### src/rtl/mips_hazard_scoreboard_if.sv
// Bus between the ID/EX control path and the hazard scoreboard: ID-stage instruction
// attributes and branch resolution in, pipeline hold/bubble/flush and forwarding selects out.
interface mips_hazard_scoreboard_if #(
  parameter int unsigned REG_AW = 5,
  parameter int unsigned DEPTH  = 3
);
  localparam int unsigned SelW = $clog2(DEPTH);

  logic              id_valid;
  logic [REG_AW-1:0] id_rs;
  logic [REG_AW-1:0] id_rt;
  logic              id_use_rs;
  logic              id_use_rt;
  logic              id_regwrite;
  logic              id_memread;
  logic [REG_AW-1:0] id_dest;
  logic              ex_branch_taken;

  logic              stall;
  logic              pc_hold;
  logic              ifid_hold;
  logic              bubble;
  logic              flush_ifid;
  logic [SelW-1:0]   fwd_a_sel;
  logic [SelW-1:0]   fwd_b_sel;

  modport master (
    output id_valid, id_rs, id_rt, id_use_rs, id_use_rt, id_regwrite, id_memread, id_dest,
    output ex_branch_taken,
    input  stall, pc_hold, ifid_hold, bubble, flush_ifid, fwd_a_sel, fwd_b_sel
  );

  modport slave (
    input  id_valid, id_rs, id_rt, id_use_rs, id_use_rt, id_regwrite, id_memread, id_dest,
    input  ex_branch_taken,
    output stall, pc_hold, ifid_hold, bubble, flush_ifid, fwd_a_sel, fwd_b_sel
  );
endinterface

### src/rtl/mips_hazard_scoreboard.sv
// Scoreboard of in-flight register writers (entry 0 = EX .. DEPTH-1 = WB) producing stalls,
// bubbles, flushes and EX forwarding selects. Define HAZARD_FWD_EN to enable forwarding.
module mips_hazard_scoreboard #(
  parameter int unsigned REG_AW         = 5,
  parameter int unsigned DEPTH          = 3,
  parameter int unsigned LOAD_FWD_STAGE = 2
) (
  input logic                     clk,
  input logic                     rst_n,
  mips_hazard_scoreboard_if.slave hz
);
  localparam int unsigned SelW = $clog2(DEPTH);

  if (DEPTH < 2 || LOAD_FWD_STAGE < 1 || LOAD_FWD_STAGE > DEPTH - 1) begin : g_bad_param
    $error("mips_hazard_scoreboard: DEPTH or LOAD_FWD_STAGE out of range");
  end

  typedef logic [REG_AW-1:0] reg_t;

  typedef struct packed {
    logic valid;
    logic regwrite;
    logic memread;
    reg_t dest;
    reg_t src_rs;
    reg_t src_rt;
    logic use_rs;
    logic use_rt;
  } entry_t;

  entry_t          entry_q [DEPTH];
  entry_t          entry_d [DEPTH];
  logic            stall_raw;
  logic            issue;
  logic [SelW-1:0] fwd_a;
  logic [SelW-1:0] fwd_b;

  // $0 is hard-wired, so a write to it never produces a dependency.
  function automatic logic match(input entry_t e, input reg_t r);
    return e.valid & e.regwrite & (e.dest == r) & (r != '0);
  endfunction

`ifdef HAZARD_FWD_EN
  // Only loads too young to forward block ID.
  localparam int StallLast = int'(LOAD_FWD_STAGE) - 2;
  localparam bit LoadOnly  = 1'b1;
`else
  // Without forwarding every producer short of the write-back stage blocks ID.
  localparam int StallLast = int'(DEPTH) - 2;
  localparam bit LoadOnly  = 1'b0;
`endif

  always_comb begin
    logic hit;
    hit = 1'b0;
    for (int j = 0; j < int'(DEPTH); j++) begin
      if (j <= StallLast && (entry_q[j].memread || !LoadOnly)) begin
        if ((hz.id_use_rs && match(entry_q[j], hz.id_rs)) ||
            (hz.id_use_rt && match(entry_q[j], hz.id_rt))) begin
          hit = 1'b1;
        end
      end
    end
    stall_raw = hit & hz.id_valid;
  end

`ifdef HAZARD_FWD_EN
  logic blk_a;
  logic blk_b;

  // Youngest producer wins; a load that has not yet returned data cannot be a source.
  function automatic logic [SelW-1:0] pick(input reg_t src, input logic use_src,
                                           output logic blocked);
    logic [SelW-1:0] sel;
    logic            found;
    sel     = '0;
    blocked = 1'b0;
    found   = 1'b0;
    for (int k = 1; k < int'(DEPTH); k++) begin
      if (!found && use_src && match(entry_q[k], src)) begin
        found = 1'b1;
        if (entry_q[k].memread && k < int'(LOAD_FWD_STAGE)) begin
          blocked = 1'b1;
        end else begin
          sel = SelW'(k);
        end
      end
    end
    return sel;
  endfunction

  always_comb begin
    fwd_a = pick(entry_q[0].src_rs, entry_q[0].valid & entry_q[0].use_rs, blk_a);
    fwd_b = pick(entry_q[0].src_rt, entry_q[0].valid & entry_q[0].use_rt, blk_b);
  end

  // A blocked load forward means the load-use stall let a dependent instruction through.
  always_ff @(posedge clk) begin
    if (rst_n) begin
      assert (!(blk_a || blk_b));
    end
  end
`else
  assign fwd_a = '0;
  assign fwd_b = '0;
`endif

  assign issue = hz.id_valid & ~stall_raw & ~hz.ex_branch_taken;

  always_comb begin
    for (int k = 0; k < int'(DEPTH); k++) begin
      entry_d[k] = '0;
    end
    for (int k = 1; k < int'(DEPTH); k++) begin
      entry_d[k] = entry_q[k-1];
    end
    if (issue) begin
      entry_d[0].valid    = 1'b1;
      entry_d[0].regwrite = hz.id_regwrite;
      entry_d[0].memread  = hz.id_memread;
      entry_d[0].dest     = hz.id_dest;
      entry_d[0].src_rs   = hz.id_rs;
      entry_d[0].src_rt   = hz.id_rt;
      entry_d[0].use_rs   = hz.id_use_rs;
      entry_d[0].use_rt   = hz.id_use_rt;
    end
  end

  always_ff @(posedge clk or negedge rst_n) begin
    if (!rst_n) begin
      for (int k = 0; k < int'(DEPTH); k++) begin
        entry_q[k] <= '0;
      end
    end else begin
      for (int k = 0; k < int'(DEPTH); k++) begin
        entry_q[k] <= entry_d[k];
      end
    end
  end

  // A taken branch wins over the stall: the PC must load the target, not hold.
  assign hz.stall      = rst_n & stall_raw;
  assign hz.pc_hold    = rst_n & stall_raw & ~hz.ex_branch_taken;
  assign hz.ifid_hold  = rst_n & stall_raw & ~hz.ex_branch_taken;
  assign hz.bubble     = rst_n & (stall_raw | hz.ex_branch_taken);
  assign hz.flush_ifid = hz.ex_branch_taken;
  assign hz.fwd_a_sel  = rst_n ? fwd_a : '0;
  assign hz.fwd_b_sel  = rst_n ? fwd_b : '0;

endmodule

### src/flat_wrapper.sv
// flat-port wrapper written by rule: the top's interface ports become plain ports
module mips_hazard_scoreboard_flat 
#(
  parameter int unsigned REG_AW         = 5,
  parameter int unsigned DEPTH          = 3,
  parameter int unsigned LOAD_FWD_STAGE = 2
)
  (clk, rst_n, hz_id_valid, hz_id_rs, hz_id_rt, hz_id_use_rs, hz_id_use_rt, hz_id_regwrite, hz_id_memread, hz_id_dest, hz_ex_branch_taken, hz_stall, hz_pc_hold, hz_ifid_hold, hz_bubble, hz_flush_ifid, hz_fwd_a_sel, hz_fwd_b_sel);
  mips_hazard_scoreboard_if #(.REG_AW(REG_AW), .DEPTH(DEPTH)) hz_i ();
  input logic clk;
  input logic rst_n;
  input wire logic [$bits(hz_i.id_valid)-1:0] hz_id_valid;
  input wire logic [$bits(hz_i.id_rs)-1:0] hz_id_rs;
  input wire logic [$bits(hz_i.id_rt)-1:0] hz_id_rt;
  input wire logic [$bits(hz_i.id_use_rs)-1:0] hz_id_use_rs;
  input wire logic [$bits(hz_i.id_use_rt)-1:0] hz_id_use_rt;
  input wire logic [$bits(hz_i.id_regwrite)-1:0] hz_id_regwrite;
  input wire logic [$bits(hz_i.id_memread)-1:0] hz_id_memread;
  input wire logic [$bits(hz_i.id_dest)-1:0] hz_id_dest;
  input wire logic [$bits(hz_i.ex_branch_taken)-1:0] hz_ex_branch_taken;
  output wire logic [$bits(hz_i.stall)-1:0] hz_stall;
  output wire logic [$bits(hz_i.pc_hold)-1:0] hz_pc_hold;
  output wire logic [$bits(hz_i.ifid_hold)-1:0] hz_ifid_hold;
  output wire logic [$bits(hz_i.bubble)-1:0] hz_bubble;
  output wire logic [$bits(hz_i.flush_ifid)-1:0] hz_flush_ifid;
  output wire logic [$bits(hz_i.fwd_a_sel)-1:0] hz_fwd_a_sel;
  output wire logic [$bits(hz_i.fwd_b_sel)-1:0] hz_fwd_b_sel;
  assign hz_i.id_valid = hz_id_valid;
  assign hz_i.id_rs = hz_id_rs;
  assign hz_i.id_rt = hz_id_rt;
  assign hz_i.id_use_rs = hz_id_use_rs;
  assign hz_i.id_use_rt = hz_id_use_rt;
  assign hz_i.id_regwrite = hz_id_regwrite;
  assign hz_i.id_memread = hz_id_memread;
  assign hz_i.id_dest = hz_id_dest;
  assign hz_i.ex_branch_taken = hz_ex_branch_taken;
  assign hz_stall = hz_i.stall;
  assign hz_pc_hold = hz_i.pc_hold;
  assign hz_ifid_hold = hz_i.ifid_hold;
  assign hz_bubble = hz_i.bubble;
  assign hz_flush_ifid = hz_i.flush_ifid;
  assign hz_fwd_a_sel = hz_i.fwd_a_sel;
  assign hz_fwd_b_sel = hz_i.fwd_b_sel;
  mips_hazard_scoreboard #(.REG_AW(REG_AW), .DEPTH(DEPTH), .LOAD_FWD_STAGE(LOAD_FWD_STAGE)) u_core (.clk(clk), .rst_n(rst_n), .hz(hz_i));
endmodule
### config.mk
export PLATFORM = asap7
export DESIGN_NAME = mips_hazard_scoreboard_flat
export DESIGN_NICKNAME = d
export VERILOG_FILES = /design/src/rtl/mips_hazard_scoreboard_if.sv /design/src/rtl/mips_hazard_scoreboard.sv /design/src/flat_wrapper.sv
export SDC_FILE = /design/constraint.sdc
export NUM_CORES = 1
export LEC_CHECK = 0
export ABC_CLOCK_PERIOD_IN_PS = 260
export BUFFER_PORTS_ARGS = -buffer_cell BUFx2_ASAP7_75t_R
export CAP_MARGIN = 20
export CORE_MARGIN = 1
export CORE_UTILIZATION = 50
export CORNER = BC
export CTS_CLUSTER_DIAMETER = 30
export DETAILED_ROUTE_END_ITERATION = 10
export GPL_ROUTABILITY_DRIVEN = 1
export PLACE_DENSITY = 0.86
export SLEW_MARGIN = 25
export SYNTH_ARGS = -nofsm -noshare
export SYNTH_HDL_FRONTEND = slang
export SYNTH_SLANG_ARGS = --single-unit
### constraint.sdc
# times in ps, capacitances in fF
create_clock -name clk -period 260 [get_ports clk]
set_input_delay 26 -clock clk [delete_from_list [all_inputs] [get_ports clk]]
set_output_delay 26 -clock clk [all_outputs]
set_load 1 [all_outputs]
; Word-level counts from Yosys, hierarchy flattened
; Index checks and enable logic that the tools add are counted.
[op_classes]
eq_ne = 4
mux = 3
bitwise_logic = 19
n_reduce_logical = 8
[ops]
columns = cell, count
row1 = $eq 5x5->1, 4
row2 = $mux 20, 1
row3 = $and 1x1->1, 16
row4 = $reduce_bool 5->1, 2
row5 = $logic_and 1x1->1, 4
row6 = $logic_or 1x1->1, 2
row7 = $mux 1, 2
row8 = $not 1->1, 2
row9 = $or 1x1->1, 1
[totals]
register_bits = 14
in_bits = 23
out_inout_bits = 9
wordCells = 40

; Logic depth before layout (Yosys ltp)
; Gate-level depths: netlist (run 1).
[depth]
depth_word = 12
mapped_depth = 6
depth_no_buf = 5

; Least setup slack after synthesis (run 1)
; OpenSTA, ideal clock, no wires.
[synth_path]
path_kind = register -> output
startpoint = reg u_core.entry_q (netlist bit u_core.entry_d[14])
endpoint = out hz_pc_hold
t_arrival_ps = 191.2
t_required_ps = 234.0
path_slack_ps = 42.8
path_stages_with_launch = 7
path_buffers = 1
path_cell_list = DFFASRHQNx1 XOR2x2 AND5x1 AO22x2 AOI211x1 NOR2x1 BUFx2
[synth_between]
elab_chain_len = 9
elab_cells_between_ends = 13
classes_between = 2 x eq/ne / 1 x mux / 7 x bitwise / 3 x reduce/logical
[synth_lines]
columns = item, line_no
row1 = from (decl), mips_hazard_scoreboard.sv:31  ; entry_t entry_q [DEPTH];
row2 = "from (signal, indexed assignment)", mips_hazard_scoreboard.sv:136  ; entry_q[k] <= entry_d[k];
row3 = $eq 5x5->1, mips_hazard_scoreboard.sv:40  ; return e.valid & e.regwrite & (e.dest == r) & (r != '0);
row4 = $and 1x1->1 (2 in series), mips_hazard_scoreboard.sv:40
row5 = "$logic_and 1x1->1, on equally long branches", "mips_hazard_scoreboard.sv:58, mips_hazard_scoreboard.sv:59"
row6 = $logic_or 1x1->1 *, mips_hazard_scoreboard.sv:58  ; if ((hz.id_use_rs && match(entry_q[j], hz.id_rs)) ||
row7 = $mux 1 *, mips_hazard_scoreboard.sv:58
row8 = $and 1x1->1 *, mips_hazard_scoreboard.sv:64  ; stall_raw = hit & hz.id_valid;
row9 = $and 1x1->1 * (2 in series), --
row10 = to (decl), flat_wrapper.sv:22  ; output wire logic [$bits(hz_i.pc_hold)-1:0] hz_pc_hold;
; Mark *: on every way between the ends. The rest lies on a longest branch, timed or not.

; Worst setup path after layout (run 1)
[layout_path]
startpoint = reg u_core.entry_q (netlist bit u_core.entry_d[12])
endpoint = out hz_bubble
[layout_between]
elab_chain_len = 9
elab_cells_between_ends = 13
classes_between = 2 x eq/ne / 1 x mux / 7 x bitwise / 3 x reduce/logical
[layout_lines]
columns = item, line_no
row1 = $eq 5x5->1, mips_hazard_scoreboard.sv:40
row2 = $and 1x1->1 (2 in series), mips_hazard_scoreboard.sv:40
row3 = "$logic_and 1x1->1, on equally long branches", "mips_hazard_scoreboard.sv:58, mips_hazard_scoreboard.sv:59"
row4 = $logic_or 1x1->1 *, mips_hazard_scoreboard.sv:58
row5 = $mux 1 *, mips_hazard_scoreboard.sv:58
row6 = $and 1x1->1 *, mips_hazard_scoreboard.sv:64
row7 = $or 1x1->1 *, mips_hazard_scoreboard.sv:145  ; assign hz.bubble = rst_n & (stall_raw | hz.ex_branch_taken);
row8 = $and 1x1->1 *, mips_hazard_scoreboard.sv:145
row9 = to (decl), flat_wrapper.sv:24  ; output wire logic [$bits(hz_i.bubble)-1:0] hz_bubble;
; Marked as above.

==> results.toml, run 1 <==
[global_routing]
overflow = 0
grt_max_degree = 18
track_usage_pct = 5.76
first_global_vias = 841
grt_pass1_wl_um = 359

[sta]
fmax_mhz = 3980
slew_viol_final = 0
finalCritPeriodShare_pct = 96.6
worst_pin_slew_ps = 67.1
fin_tns_setup_ps = 0
rsz0062_at_grt = "no"
hold_viol = 0
fin_worst_skew_ps = 1.92
slew_headroom_pct = 79.0
final-setup-viol-count = 0
min_period_ps = 251

[clock_tree]
clk_path_buf_depth = 2
cts.sinks = 14
hold_buffers = 0
post_cts_resized = 0
clk_pin_slew_ps = 16
postCtsSetupRepairBufs = 0
clock_latency_ps = 30
cts_tree = "built"
cts_buffers = 3
cts-root-buf = "BUFx2"
cts_htree_levels = 1

[floorplan]
dieArea_um2 = 48.9
die_x_um = 6.99
die_y_um = 6.99
initial_core_util_pct = 52.2
ios = 32
coreArea_um2 = 23.9
rows = 18

[drt]
drc = 0
vias_per_cell = 5.18
dr.pass1.iters = 2
ant_nets = 0
drt_iter0_drc = 6
wirelength_um = 216
routedWlPerCell_um = 1.40
vias = 798

[synthesis]
synth_area_leaders = "DFFASRHQNx1 43%, XOR2x2 23%, AND3x2 4.9%"
ys_seq_area_share_pct = 42.6
synth_top_cell_by_area = "DFFASRHQNx1"
async_flop_share_pct = 100
synthCells = 78
ys_ff_latch = 14
syn_area_um2 = 12.5
syn_area_per_cell_um2 = 0.160
yosysUniqueCellTypes = 19
ys.flop_type = "DFFASRHQNx1"
yosys.area.top_type_share_pct = 42.6
yosysWarnings = 1

[cells_and_area]
diodes = 0
syn_to_final_growth_pct = 28.2
nets = 143
stdcell_count = 154
largest_reg_flops = 14
final_util_pct = 66.9
drive_gt1_share_pct = 50.8
mostFrequentLayoutCell = "BUFx2"
final_cell_mix = "29 x BUFx2, 18 x XOR2x2, 14 x DFFASRHQNx1, 14 x TIEHIx1, 9 x INVx1"

[run_status]
outcome = "completed"

[pwr]
pwr_density_cell_nw_per_um2 = 8570
ir_drop_uv = 2630
p_sw_share_pct = 30.8
pwr-share-seq_pct = 42.8
p_leak_nw = 8.04
intPower_uw = 94.8
clock_power_share_pct = 28.0
share_comb_of_total_power_pct = 29.2
p_switching_uw = 42.1

[placement]
place_congestion = 0.506
dp.cells = 151
dp_hpwl_um = 186
port_buffers = 26

[setup_path]
rr_worst_depth = 6
crit_arrival_ps = 225
critPathLaunchType = "flop"
worstSetupPathType = "flop to output pin"
rrSetupSlack_ps = 53
reg2reg_to = "u_core.entry_d[33]$_DFF_PN0_"
reg2reg_from = "u_core.entry_d[16]$_DFF_PN0_"
cp-end-kind = "output pin"
cp_max_fo = 6
crit_required_ps = 234

[worst_hold_path]
worstHoldPathType = "input pin to async pin"

[job]
drv_cap = 0
layout make-up:
type	instances	area, um2
multi-input combinational	47	6.24
timing repair buffer	27	1.98
fill	138	7.90
inverter	9	0.394
sequential	14	5.31
clock buffer	3	0.219
tie	18	0.787
tap	36	1.05
kinds of logic after synthesis:
kind of cell              Yosys count  synth area share [%]
other                               2                 0.702
DFF                                14                  42.6
AOI/OAI and AO/OA                   5                  5.38
xor gates and xnor gates           20                  26.0
and+or+nand+nor                    22                  18.7
buffers and inverters              15                  6.67
critical path, cell delays in order (launching register included):
cell and delay, ps:
DFFASRHQNx1 49, XOR2x2 28, AND5x2 28, AO22x2 18, AOI211x1 35, OAI22x1 18, BUFx2 17
worst max path at each step:
stage,start,endpoint,cells after the start
global placement,u_core.entry_d[15]$_DFF_PN0_,hz_bubble,6
global route,u_core.entry_d[12]$_DFF_PN0_,hz_bubble,6
floorplan,u_core.entry_d[14]$_DFF_PN0_,hz_pc_hold,6
CTS,u_core.entry_d[15]$_DFF_PN0_,hz_bubble,6
detailed placement,u_core.entry_d[15]$_DFF_PN0_,hz_bubble,6
finish,u_core.entry_d[12]$_DFF_PN0_,hz_bubble,6
metal layers:
| metal | track usage (%) | routed length, um | share of wire, % |
|---|---|---|---|
| M3 | 11.9 | 109 | 50 |
| M6 | 0 | 0 | 0 |
| M5 | 3.53 | 10 | 4.6 |
| M4 | 2.70 | 23 | 11 |
| M2 | 10.2 | 72 | 33 |
| M7 | 0 | 0 | 0 |
cells in the mapped netlist, types with 2 or more instances:
cell type and n:
XOR2x2 18, DFFASRHQNx1 14, INVx1 9, AND3x2 6, BUFx2 6, AND4x1 4, NOR2x1 4, AND2x2 2
NAND2x1 2, OA21x2 2, OR4x1 2, XOR2x1 2
power by group through the flow:
stage | registers [mW] | clock network, mW | logic [mW]
5_1_grt | 0.0588 | 0.0414 | 0.0416
3_5_place_dp | 0.0600 | 0 | 0.0398
6_report | 0.0586 | 0.0383 | 0.0401
4_1_cts | 0.0586 | 0.0389 | 0.0399
2_1_floorplan | 0.0595 | 0 | 0.0279
3_3_place_gp | 0.0599 | 0 | 0.0391
stage by stage:
stage	hold slack, ps	area, um2	setup slack [ps]	power [mW]
after floorplan	9.10	13.2	42.8	0.0874
after global placement	32.4	15.8	45.4	0.0990
after detailed placement	32.6	15.8	43.2	0.0998
after CTS	0.880	16.0	7.59	0.137
after global routing	0.735	16.0	1.65	0.142
final	0.606	16.0	8.73	0.137
Power figures use the tool's default switching activity.
==> run 2, diff against run 1 <==
--- a/config.mk
+++ b/config.mk
@@ -8,14 +8,16 @@
 export ABC_CLOCK_PERIOD_IN_PS = 260
 export BUFFER_PORTS_ARGS = -buffer_cell BUFx2_ASAP7_75t_R
 export CAP_MARGIN = 20
+export CORE_ASPECT_RATIO = 0.6
 export CORE_MARGIN = 1
-export CORE_UTILIZATION = 50
+export CORE_UTILIZATION = 33
 export CORNER = BC
 export CTS_CLUSTER_DIAMETER = 30
 export DETAILED_ROUTE_END_ITERATION = 10
 export GPL_ROUTABILITY_DRIVEN = 1
-export PLACE_DENSITY = 0.86
+export PLACE_DENSITY = 0.64
 export SLEW_MARGIN = 25
 export SYNTH_ARGS = -nofsm -noshare
 export SYNTH_HDL_FRONTEND = slang
 export SYNTH_SLANG_ARGS = --single-unit
+export TNS_END_PERCENT = 30
==> results.toml, run 2 (same netlist as run 1, synthesis figures left out) <==
[cells_and_area]
drive_gt1_share_pct = 54.0
nets = 150
diodes = 0
final_cell_mix = "35 x BUFx2, 18 x XOR2x2, 14 x DFFASRHQNx1, 14 x TIEHIx1, 9 x INVx1"
nFillCells = 185
stdcell_area_um2 = 16.7
stdcell_count = 160
mostFrequentLayoutCell = "BUFx2"
largest_reg_flops = 14
syn_to_final_growth_pct = 33.8

[setup_path]
crit_required_ps = 234
reg2reg_from = "u_core.entry_d[14]$_DFF_PN0_"
cp-end-kind = "output pin"
rr_worst_depth = 7
cp_max_fo = 6
crit_arrival_ps = 218
worstSetupPathType = "flop to output pin"
critPathLaunchType = "flop"
rrSetupSlack_ps = 64
reg2reg_to = "u_core.entry_d[33]$_DFF_PN0_"

[clock_tree]
cts-root-buf = "BUFx2"
cts_htree_levels = 1
clk_pin_slew_ps = 19
cts_buffers = 3
clock_latency_ps = 31
cts.sinks = 14
cts_tree = "built"
post_cts_resized = 0
clk_path_buf_depth = 2

[floorplan]
rows = 17
initial_core_util_pct = 34.4
die_y_um = 6.76
coreArea_um2 = 36.2
die_x_um = 9.93
ios = 32
dieArea_um2 = 67.2

[sta]
fin_worst_skew_ps = 2.30
finalCritPeriodShare_pct = 93.8
slew_viol_final = 0
slew_headroom_pct = 82.6
min_period_ps = 244
fmax_mhz = 4100
hold_viol = 0
worst_pin_slew_ps = 55.7
fin_tns_setup_ps = 0
rsz0062_at_grt = "no"
final-setup-viol-count = 0

[pwr]
pwr_density_cell_nw_per_um2 = 9510
p_switching_uw = 45.4
clock_power_share_pct = 36.8
pwr-share-seq_pct = 36.8
p_leak_nw = 8.77
p_sw_share_pct = 28.6
ir_drop_uv = 1820
intPower_uw = 113
share_comb_of_total_power_pct = 26.3

[placement]
place_congestion = 0.520
port_buffers = 26
dp_hpwl_um = 180
dpl-instance-area_um2 = 15.7
dp.cells = 149

[global_routing]
first_global_vias = 791
track_usage_pct = 4.33
overflow = 0
grt_pass1_wl_um = 349
grt_max_degree = 18

[job]
drv_cap = 0

[worst_hold_path]
hold_start = "hz_id_regwrite"
worstHoldPathType = "input pin to flop"
hold_end = "u_core.entry_d[38]$_DFF_PN0_"
hold_depth = 2

[drt]
routedWlPerCell_um = 1.33
drc = 0
ant_nets = 0
dr.pass1.iters = 2
drt_iter0_drc = 22
vias = 797
vias_per_cell = 4.98
wirelength_um = 212

[run_status]
outcome = "completed"
-- run 2: cell types whose count changed in the layout (fill, tap and decap cells not counted), sizes merged --
cell,before,now
BUF,30,38
-- run 2: timing repair --
item / 4_1_cts / 5_1_grt
hold buffers: 1 / 5
endpoints found under the hold margin: 11 / 5
setup buffers: 0 / 1
setup endpoints to repair: 0 / 3
-- run 2: metal layers --
layer	wire, um	track usage [%]
M2	87	9.27
M4	32	3.21
M3	83	7.09
M6	0	0
M7	0	0
M5	9	1.93
-- run 2: worst max path at each step --
stage          cells after the start                    startpoint  slack (ps)         end
2_1_floorplan                      6  u_core.entry_d[14]$_DFF_PN0_          43  hz_pc_hold
3_3_place_gp                       6  u_core.entry_d[15]$_DFF_PN0_          44   hz_bubble
3_5_place_dp                       6  u_core.entry_d[15]$_DFF_PN0_          43   hz_bubble
4_1_cts                            6  u_core.entry_d[15]$_DFF_PN0_           6   hz_bubble
5_1_grt                            7  u_core.entry_d[32]$_DFF_PN0_           8   hz_bubble
6_report                           7  u_core.entry_d[35]$_DFF_PN0_          16   hz_bubble
-- run 2: power by group through the flow --
stage	clock network, mW	logic, mW	registers [mW]
after floorplan	0	0.0279	0.0595
after global placement	0	0.0392	0.0600
after detailed placement	0	0.0397	0.0600
after CTS	0.0593	0.0402	0.0585
after global routing	0.0623	0.0437	0.0587
final	0.0584	0.0418	0.0585
-- run 2: worst max-delay path, stage by stage (launching register included) --
cell         delay (ps)
DFFASRHQNx1          52
XOR2x2               30
AND4x1               23
AND4x1               24
AOI211x1             10
BUFx6f               18
OAI22x1              10
BUFx2                16
-- run 2: through the flow --
step	setup WS, ps	hold WS, ps	utilization, %	total power [mW]
floorplan	42.8	9.10	-	0.0874
global route	7.80	0.470	46.1	0.165
global placement	44.1	32.3	43.4	0.0992
finish	16.1	2.40	46.1	0.159
CTS	5.55	1.14	44.7	0.158
detailed placement	43.4	32.8	43.4	0.0998
-- run 2: layout make-up --
type | instances | area, um2 | share of cell area [%]
tie | 18 | 0.787 | 4.72
multi-input combinational | 47 | 6.24 | 37.4
timing repair buffer | 34 | 2.57 | 15.4
inverter | 9 | 0.394 | 2.36
clock buffer | 4 | 0.394 | 2.36
sequential | 14 | 5.31 | 31.8
tap | 34 | 0.991 | 5.94
